===== config.mk =====
export PLATFORM = ihp-sg13g2
export DESIGN_NAME = sample_buf_ctrl
export DESIGN_NICKNAME = d
export VERILOG_FILES = /design/src/rtl/buffer_pkg.sv /design/src/rtl/sample_spram.sv /design/src/rtl/sample_buf_ctrl.sv
export SDC_FILE = /design/constraint.sdc
export NUM_CORES = 1
export LEC_CHECK = 0
export ABC_AREA = 1
export ABC_CLOCK_PERIOD_IN_PS = 1700
export BUFFER_PORTS_ARGS = -buffer_cell sg13g2_buf_4
export CAP_MARGIN = 20
export CORE_AREA = 18 18 250 253
export CTS_BUF_LIST = sg13g2_buf_16
export CTS_CLUSTER_DIAMETER = 30
export DETAILED_ROUTE_END_ITERATION = 7
export DIE_AREA = 0 0 268 271
export MAX_ROUTING_LAYER = Metal4
export PLACE_DENSITY = 0.69
export SYNTH_ARGS = -nofsm -noshare
export SYNTH_HDL_FRONTEND = slang
export SYNTH_SLANG_ARGS = --single-unit
export TNS_END_PERCENT = 10

===== constraint.sdc =====
create_clock -name clk -period 1.7 [get_ports clk]
set_input_delay 0.51 -clock clk [delete_from_list [all_inputs] [get_ports clk]]
set_output_delay 0.51 -clock clk [all_outputs]
set_load 0.03 [all_outputs]

===== src/rtl/buffer_pkg.sv =====
// Shared types for the sample buffer: the sample word, the read FSM states
// and the arbiter priority token.
package buffer_pkg;

  typedef logic [15:0] pkt_t;

  localparam int DEFAULT_DEPTH = 16;

  typedef enum logic {IDLE, RD_WAIT} state_t;
  typedef enum logic {WRITE, READ}   prio_t;

endpackage


===== src/rtl/sample_spram.sv =====
// Single-port sample RAM, one access per cycle, registered read data.
// Written so synthesis can map it straight onto a block RAM.
module sample_spram
  import buffer_pkg::*;
#(
  parameter  int DEPTH  = DEFAULT_DEPTH,
  localparam int ADDR_W = $clog2(DEPTH)
) (
  input  logic              clk,
  input  logic              we_i,
  input  logic [ADDR_W-1:0] addr_i,
  input  pkt_t              wdata_i,
  output pkt_t              rdata_o
);

  pkt_t mem [DEPTH];
  pkt_t rdata_q;

  always_ff @(posedge clk) begin
    if (we_i) mem[addr_i] <= wdata_i;
    rdata_q <= mem[addr_i];
  end

  assign rdata_o = rdata_q;

endmodule


===== src/rtl/sample_buf_ctrl.sv =====
// FIFO controller sharing one single-port sample RAM between producer and
// consumer, with a registered valid/ready read port.
//
//   state   | meaning
//   IDLE    | no RAM read outstanding; a read may be granted
//   RD_WAIT | RAM read issued last cycle; load its data into the output reg
module sample_buf_ctrl
  import buffer_pkg::*;
#(
  parameter  int DEPTH  = DEFAULT_DEPTH,
  localparam int ADDR_W = $clog2(DEPTH)
) (
  input  logic            clk,
  input  logic            reset,
  input  logic            flush,
  input  logic            wr_valid,
  input  pkt_t            wr_data,
  output logic            wr_ready,
  output logic            rd_valid,
  output pkt_t            rd_data,
  input  logic            rd_ready,
  output logic [ADDR_W:0] level,
  output logic            full,
  output logic            empty
);

  localparam logic [ADDR_W:0] DEPTH_C = (ADDR_W+1)'(DEPTH);

  state_t            state_q, state_d;
  prio_t             prio_q, prio_d;
  logic [ADDR_W-1:0] wr_ptr_q, wr_ptr_d;
  logic [ADDR_W-1:0] rd_ptr_q, rd_ptr_d;
  logic [ADDR_W:0]   count_q, count_d;
  logic              rd_valid_q, rd_valid_d;
  pkt_t              rd_data_q, rd_data_d;

  logic              clear;
  logic              rd_req, wr_req;
  logic              grant_wr, grant_rd;
  logic              ram_we;
  logic [ADDR_W-1:0] ram_addr;
  pkt_t              ram_rdata;

  assign clear  = reset | flush;
  assign rd_req = (state_q == IDLE) && (count_q != '0) && (!rd_valid_q || rd_ready);
  assign wr_req = wr_valid && (count_q < DEPTH_C);

  // Contested cycles go to the priority holder; uncontested ones just win.
  assign grant_wr = wr_req && (!rd_req || (prio_q == WRITE));
  assign grant_rd = rd_req && (!wr_req || (prio_q == READ));

  assign ram_we   = grant_wr && !clear;
  assign ram_addr = grant_wr ? wr_ptr_q : rd_ptr_q;

  sample_spram #(.DEPTH(DEPTH)) u_ram (
    .clk     (clk),
    .we_i    (ram_we),
    .addr_i  (ram_addr),
    .wdata_i (wr_data),
    .rdata_o (ram_rdata)
  );

  always_comb begin
    state_d    = state_q;
    prio_d     = prio_q;
    wr_ptr_d   = wr_ptr_q;
    rd_ptr_d   = rd_ptr_q;
    count_d    = count_q;
    rd_valid_d = rd_valid_q;
    rd_data_d  = rd_data_q;

    if (grant_wr) wr_ptr_d = wr_ptr_q + ADDR_W'(1);
    if (grant_rd) begin
      rd_ptr_d = rd_ptr_q + ADDR_W'(1);
      state_d  = RD_WAIT;
    end

    case ({grant_wr, grant_rd})
      2'b10:   count_d = count_q + (ADDR_W+1)'(1);
      2'b01:   count_d = count_q - (ADDR_W+1)'(1);
      default: count_d = count_q;
    endcase

    if (wr_req && rd_req) prio_d = (prio_q == WRITE) ? READ : WRITE;

    // A read is only granted once the output reg is free or being consumed,
    // so the load below never overwrites an unconsumed word.
    if (state_q == RD_WAIT) begin
      rd_data_d  = ram_rdata;
      rd_valid_d = 1'b1;
      state_d    = IDLE;
    end else if (rd_valid_q && rd_ready) begin
      rd_valid_d = 1'b0;
    end
  end

  always_ff @(posedge clk) begin
    if (clear) begin
      state_q    <= IDLE;
      prio_q     <= WRITE;
      wr_ptr_q   <= '0;
      rd_ptr_q   <= '0;
      count_q    <= '0;
      rd_valid_q <= 1'b0;
      rd_data_q  <= '0;
    end else begin
      state_q    <= state_d;
      prio_q     <= prio_d;
      wr_ptr_q   <= wr_ptr_d;
      rd_ptr_q   <= rd_ptr_d;
      count_q    <= count_d;
      rd_valid_q <= rd_valid_d;
      rd_data_q  <= rd_data_d;
    end
  end

  assign wr_ready = (count_q < DEPTH_C) && !(rd_req && (prio_q == READ));
  assign rd_valid = rd_valid_q;
  assign rd_data  = rd_data_q;
  assign level    = count_q + (ADDR_W+1)'(state_q == RD_WAIT) + (ADDR_W+1)'(rd_valid_q);
  assign full     = (count_q == DEPTH_C);
  assign empty    = (level == '0);

endmodule


==> results of run 1 <==
## registers in the layout, indices dropped and copies added, names as in the netlist, 4 cells and up
name and count:
count_q 5, rd_data 16, rd_ptr_q 4, u_ram.mem 256
u_ram.rdata_o 16, wr_ptr_q 4
## layout by cell type (no fill, tap or decap), drive strengths merged
master / synthesis / final
and2: 3 / 3
dfrbpq: 304 / 304
nand2: 563 / 563
inv: 57 / 117
nand3: 135 / 135
nand2b: 3 / 3
nor4: 2 / 2
o21ai: 282 / 282
xnor2: 7 / 7
nor2b: 19 / 19
or2: 1 / 1
xor2: 2 / 2
tiehi: 1 / 304
buf: 122 / 504
nor3: 10 / 10
a21oi: 28 / 28
nor2: 176 / 176
## cell type report
class / count / area [um2] / share of cell area
clock buffers: 115 / 5220 / 0.132
clock inverters: 60 / 459 / 0.0116
inverters: 57 / 332 / 0.00839
multi-input cells: 1231 / 10200 / 0.259
flip-flops and latches: 304 / 14900 / 0.376
tie cells: 304 / 2210 / 0.0558
repair buffers: 389 / 6220 / 0.157
## metal layers
layer / global-route usage / vias up / share of wire
Metal1: - / 6920 / -
Metal5: - / - / 0
Metal3: 0.164 / 511 / 0.41
Metal4: 0.00340 / 0 / 0.061
Metal2: 0.284 / 6345 / 0.53
## power by group
group / total, W / internal [W] / switching (W)
combinational: 0.00439 / 0.00200 / 0.00238
clock: 0.0136 / 0.00997 / 0.00360
sequential: 0.0127 / 0.0120 / 0.000652
## how the worst max path moves through the flow
| stage | depth (start not counted) | start | end |
|---|---|---|---|
| after global routing | 9 | count_q[0]$_SDFFE_PP0P_ | empty |
| after floorplan | 8 | rd_valid$_SDFFE_PP0P_ | empty |
| after CTS | 9 | count_q[0]$_SDFFE_PP0P_ | empty |
| after global placement | 17 | rd_ready | u_ram.rdata_o[0]$_DFF_P_ |
| after detailed placement | 18 | rd_ready | u_ram.rdata_o[0]$_DFF_P_ |
| final | 9 | count_q[0]$_SDFFE_PP0P_ | empty |
## through the flow
step / setup WS, ns / util / cell area [um2]
5_1_grt: -0.368 / 0.742 / 39600
3_3_place_gp: -0.482 / 0.603 / 32200
6_report: -0.245 / 0.742 / 39600
3_5_place_dp: -0.696 / 0.603 / 32200
4_1_cts: -0.274 / 0.731 / 39000
2_1_floorplan: -0.0766 / - / 28800
## cells by family after synthesis
group / synth area share
compound gates: 0.106
simple gates: 0.266
buf+inv: 0.0631
flops: 0.560
other cells: 0.000273
xor+xnor: 0.00491
## timing repair
action / 4_1_cts / 5_1_grt
setup buffers: 36 / 11
setup endpoints to repair: 250 / 278
pin swaps: 32 / 13
gates resized for setup: 126 / 61
cloned: 0 / 0
## cell usage after synthesis (all sizes together)
cell and number:
nor4 2, o21ai 282, buf 122, nor2 176, xnor2 7, a21oi 28, nand2 563, or2 1
nor3 10, xor2 2, nand2b 3, and2 3, nand3 135, dfrbpq 304, nor2b 19, inv 57
tiehi 1
## worst reg2reg max path, stage delays in order, from the launching register on
cell	delay [ns]
dfrbpq_2	0.19
nor2_2	0.07
nand3_1	0.12
nand3_1	0.13
nand2_2	0.09
buf_1	0.08
buf_2	0.07
nand2_2	0.03
nand2_2	0.10
buf_8	0.11
buf_8	0.07
nor3_2	0.19
nand2_2	0.15
buf_8	0.13
buf_16	0.09
o21ai_1	0.14
==> results_dict.tcl, run 1 <==
set metrics [dict create \
    synth_cell_type_count 25 \
    synth-seq-cells 304 \
    path_clk_slew_ns 0.02 \
    hpwl_um 42400 \
    route.detailed.wl_per_inst_um 26.2 \
    fin_crit_sh 1.14 \
    relSlewSlack 0.887 \
    maxCapViolCount 0 \
    final_cells 2460 \
    reg2regPathDepth 15 \
    drive_gt1_frac 0.212 \
    row_count 61 \
    antenna_found_initial 0 \
    insertion_delay_ns 0.32 \
    drc 0 \
    grt_pass1_wl_um 94200 \
    path_delay_family "simple AND/OR/NAND/NOR gates" \
    status "finished with violations" \
    drv_fanout 1 \
    r2r-start "count_q[0]$_SDFFE_PP0P_" \
    p_leak_nw 1260 \
    yosysTopAreaCellShare 0.560 \
    fin_skew_ns 0.00634 \
    syn_to_final_growth_pct 48.9 \
    syn_inst 1715 \
    maxSlewViolCount 0 \
    finalWirelength_um 64500 \
    required_ns 1.19 \
    path_max_fanout 2 \
    whs_endpoint "u_ram.mem[4][4]$_DFFE_PP_" \
    critPathCaptureType "output port" \
    cts.path.max_buffers 3 \
    finalWeightedCongestion 0.591 \
    synth-warning-count 1 \
    grt_pass1_vias 13485 \
    syn-cell-area_mm2 0.0266 \
    dr_wl_metal3_um 26300 \
    ir_drop_mv 64.7 \
    min_from "u_ram.mem[4][4]$_DFFE_PP_" \
    finalPower_w 0.0306 \
    fin_nets 2414 \
    cp_cell_sequence "buf_8 > xor2_1 > and2_1 > a21oi_2 > nor2_2 > nand2_2 > xnor2_1 > nor4_2 > buf_4" \
    core_mm2 0.0533 \
    critPathSlowestCell "dfrbpq_2" \
    die_area_mm2 0.0726 \
    vias 13776 \
    syn_avg_cell_area_um2 15.5 \
    cts_made_buffers 106 \
    setup_violations 274 \
    hold_path_depth 2 \
    overflow 0 \
    via_per_inst 5.60 \
    dp.cells 2246 \
    die_w_um 268 \
    r2r_slack_ns -0.23 \
    first_pass_iters 4 \
    cts_hold_buf 0 \
    initial_core_util 0.498 \
    io_pins 46 \
    ys_seq_area_frac 0.560 \
    fillers 2120 \
    rsz0062_at_grt "true" \
    crit_buf_inv 2 \
    wl_metal2_um 34300 \
    drtAntennaViolNets 0 \
    synth_area_leader_cell "dfrbpq_1" \
    drtIter0Drc 789 \
    cp_slowest_stage_delay_ns 0.19 \
    r2r_end "u_ram.mem[10][12]$_DFFE_PP_" \
    worstMarginPinSlew_ns 0.282 \
    fp.dieH_um 271 \
    arrival_ns 1.44 \
    cp-start-kind "flip-flop" \
    tap_cells 0 \
    diodes 0 \
    hp-class "reg -> reg" \
    max_freq_ghz 0.514 \
    dr_wl_metal4_um 3930 \
    cts_tree "built" \
    worst_slack_ns -0.245 \
    whs_ns 0.286 \
    grt_max_degree 17 \
    cts_sinks 304 \
    critPathKind "reg -> out" \
    p_per_area_mw_per_mm2 774 \
    cts_max_level 4 \
    finalHoldViolCount 0 \
    setup_tns_ns -32.63 \
    cts-root-buf "buf_16" \
    portBuffers 45 \
    synth_area_leaders "dfrbpq_1 56%, nand2_1 15%, o21ai_1 9.6%" \
    period_needed_ns 1.95 \
    grt_usage 0.152 \
    violations "fanout limit, setup timing" \
]
No activity file was read; power rests on OpenSTA's default activity.
==> run 2, diff against run 1 <==
--- a/config.mk
+++ b/config.mk
@@ -16,6 +16,7 @@
 export DIE_AREA = 0 0 268 271
 export MAX_ROUTING_LAYER = Metal4
 export PLACE_DENSITY = 0.69
+export SKIP_LAST_GASP = 1
 export SYNTH_ARGS = -nofsm -noshare
 export SYNTH_HDL_FRONTEND = slang
 export SYNTH_SLANG_ARGS = --single-unit
==> results_dict.tcl, run 2 (synthesis results as in run 1) <==
set metrics [dict create \
    status "finished with violations" \
    violations "fanout limit, setup timing" \
    antenna_found_initial 0 \
    grt_pass1_wl_um 94000 \
    maxSlewViolCount 0 \
    tap_cells 0 \
    dr_wl_metal3_um 25500 \
    largest_register "u_ram.mem" \
    max_freq_ghz 0.511 \
    hp-class "reg -> reg" \
    route.detailed.wl_per_inst_um 25.0 \
    portBuffers 45 \
    fin_skew_ns 0.00750 \
    largest_register_ffs 256 \
    core_mm2 0.0533 \
    placed_area_mm2 0.0322 \
    seqCellArea_mm2 0.0149 \
    drc 0 \
    wl_metal2_um 33200 \
    grt_pass1_vias 13417 \
    io_pins 46 \
    final_cells 2464 \
    drv_fanout 1 \
    relSlewSlack 0.900 \
    worstMarginPinSlew_ns 0.251 \
    insertion_delay_ns 0.32 \
    setup_violations 278 \
    fin_area_mm2 0.0391 \
    p_per_area_mw_per_mm2 778 \
    cts_sinks 304 \
    dp.cells 2246 \
    hpwl_um 42400 \
    fp.dieH_um 271 \
    critPathKind "in -> reg" \
    cts.path.max_buffers 3 \
    initial_core_util 0.498 \
    cts_tree "built" \
    dr_wl_metal4_um 2790 \
    worst_slack_ns -0.258 \
    via_per_inst 5.50 \
    maxCapViolCount 0 \
    finalHoldViolCount 0 \
    die_area_mm2 0.0726 \
    layout_common_cells "530 x nand2_1, 304 x tiehi, 301 x dfrbpq_1" \
    setup_tns_ns -44.09 \
    vias 13548 \
    critPathCaptureType "flip-flop" \
    grt_max_degree 17 \
    cts_max_level 4 \
    cts-root-buf "buf_16" \
    die_w_um 268 \
    multi_input_area_mm2 0.0102 \
    required_ns 1.87 \
    drtIter0Drc 725 \
    p_leak_nw 1270 \
    fin_crit_sh 1.15 \
    first_pass_iters 5 \
    period_needed_ns 1.96 \
    path_clk_slew_ns 0.02 \
    finalWirelength_um 61500 \
    row_count 61 \
    ir_drop_mv 63.6 \
    cp-start-kind "input port" \
    arrival_ns 2.13 \
    final_common_cell "nand2_1" \
    grt_usage 0.151 \
    cts_made_buffers 106 \
    rsz0062_at_grt "true" \
    path_max_fanout 6 \
    fin_nets 2418 \
    drtAntennaViolNets 0 \
    fillers 2206 \
    drive_gt1_frac 0.198 \
    diodes 0 \
    finalWeightedCongestion 0.591 \
    syn_to_final_growth_pct 47.0 \
    overflow 0 \
]
-- run 2: changes by cell type in the layout (fill, tap and decap cells not counted) --
| cell | before | now |
|---|---|---|
| nor2_2 | 38 | 29 |
| nor2_1 | 138 | 147 |
| inv_4 | 19 | 20 |
| nor2b_1 | 11 | 14 |
| nor2b_2 | 8 | 5 |
| nand2_1 | 521 | 530 |
| buf_4 | 93 | 100 |
| buf_8 | 106 | 96 |
| buf_16 | 139 | 130 |
| inv_2 | 28 | 27 |
| nand2_2 | 42 | 33 |
| buf_1 | 126 | 142 |
-- run 2: final cells by class --
class                           instances  share of cell area
Clock inverter                         60              0.0117
Multi-Input combinational cell       1231               0.260
Sequential cell                       304               0.381
Timing Repair Buffer                  393               0.148
Inverter                               57             0.00859
Tie cell                              304              0.0565
Clock buffer                          115               0.134
-- run 2: path summary, 6_finish.rpt --
| path | end | slack, ns | cells after the start | startpoint |
|---|---|---|---|---|
| setup reg to reg | u_ram.mem[9][6]$_DFFE_PP_ | -0.21 | 17 | count_q[0]$_SDFFE_PP0P_ |
| hold / removal | u_ram.mem[9][8]$_DFFE_PP_ | 0.29 | 2 | u_ram.mem[9][8]$_DFFE_PP_ |
| setup / recovery | u_ram.mem[6][0]$_DFFE_PP_ | -0.26 | 14 | rd_ready |
| hold reg to reg | u_ram.mem[9][8]$_DFFE_PP_ | 0.29 | 2 | u_ram.mem[9][8]$_DFFE_PP_ |
-- run 2: per-layer routing --
| layer | GRT usage | part of all wire |
|---|---|---|
| Metal5 | - | 0 |
| Metal3 | 0.164 | 0.42 |
| Metal4 | 0.00263 | 0.045 |
| Metal2 | 0.285 | 0.54 |
-- run 2: power by group --
part	switching, W	internal, W
Sequential	0.000635	0.0120
Clock	0.00356	0.00997
Combinational	0.00230	0.00192
Total	0.00650	0.0239
-- run 2: repair_timing --
| item | in CTS | in global routing |
|---|---|---|
| hold buffers | 0 | 0 |
| resized for setup | 89 | 34 |
| setup endpoints to repair | 250 | 278 |
| pin swaps | 25 | 7 |
| setup buffers | 36 | 13 |
-- run 2: worst max-delay path, cell delays in order --
cell and delay, ns:
buf_4 0.06, inv_1 0.03, a21oi_1 0.10, nand3_1 0.18, buf_1 0.11, buf_1 0.09
nand3_1 0.07, nand2_2 0.10, buf_2 0.12, buf_1 0.09, nor3_2 0.18, nand2_2 0.21
buf_2 0.16, o21ai_1 0.11
-- run 2: through the flow --
stage | power [W] | hold WS (ns) | worst slack, ns | util
floorplan | 0.0147 | 0.259 | -0.0766 | -
global placement | 0.0163 | 0.276 | -0.482 | 0.603
detailed placement | 0.0164 | 0.277 | -0.696 | 0.603
CTS | 0.0303 | 0.286 | -0.274 | 0.726
global route | 0.0313 | 0.295 | -0.367 | 0.732
finish | 0.0304 | 0.285 | -0.258 | 0.732
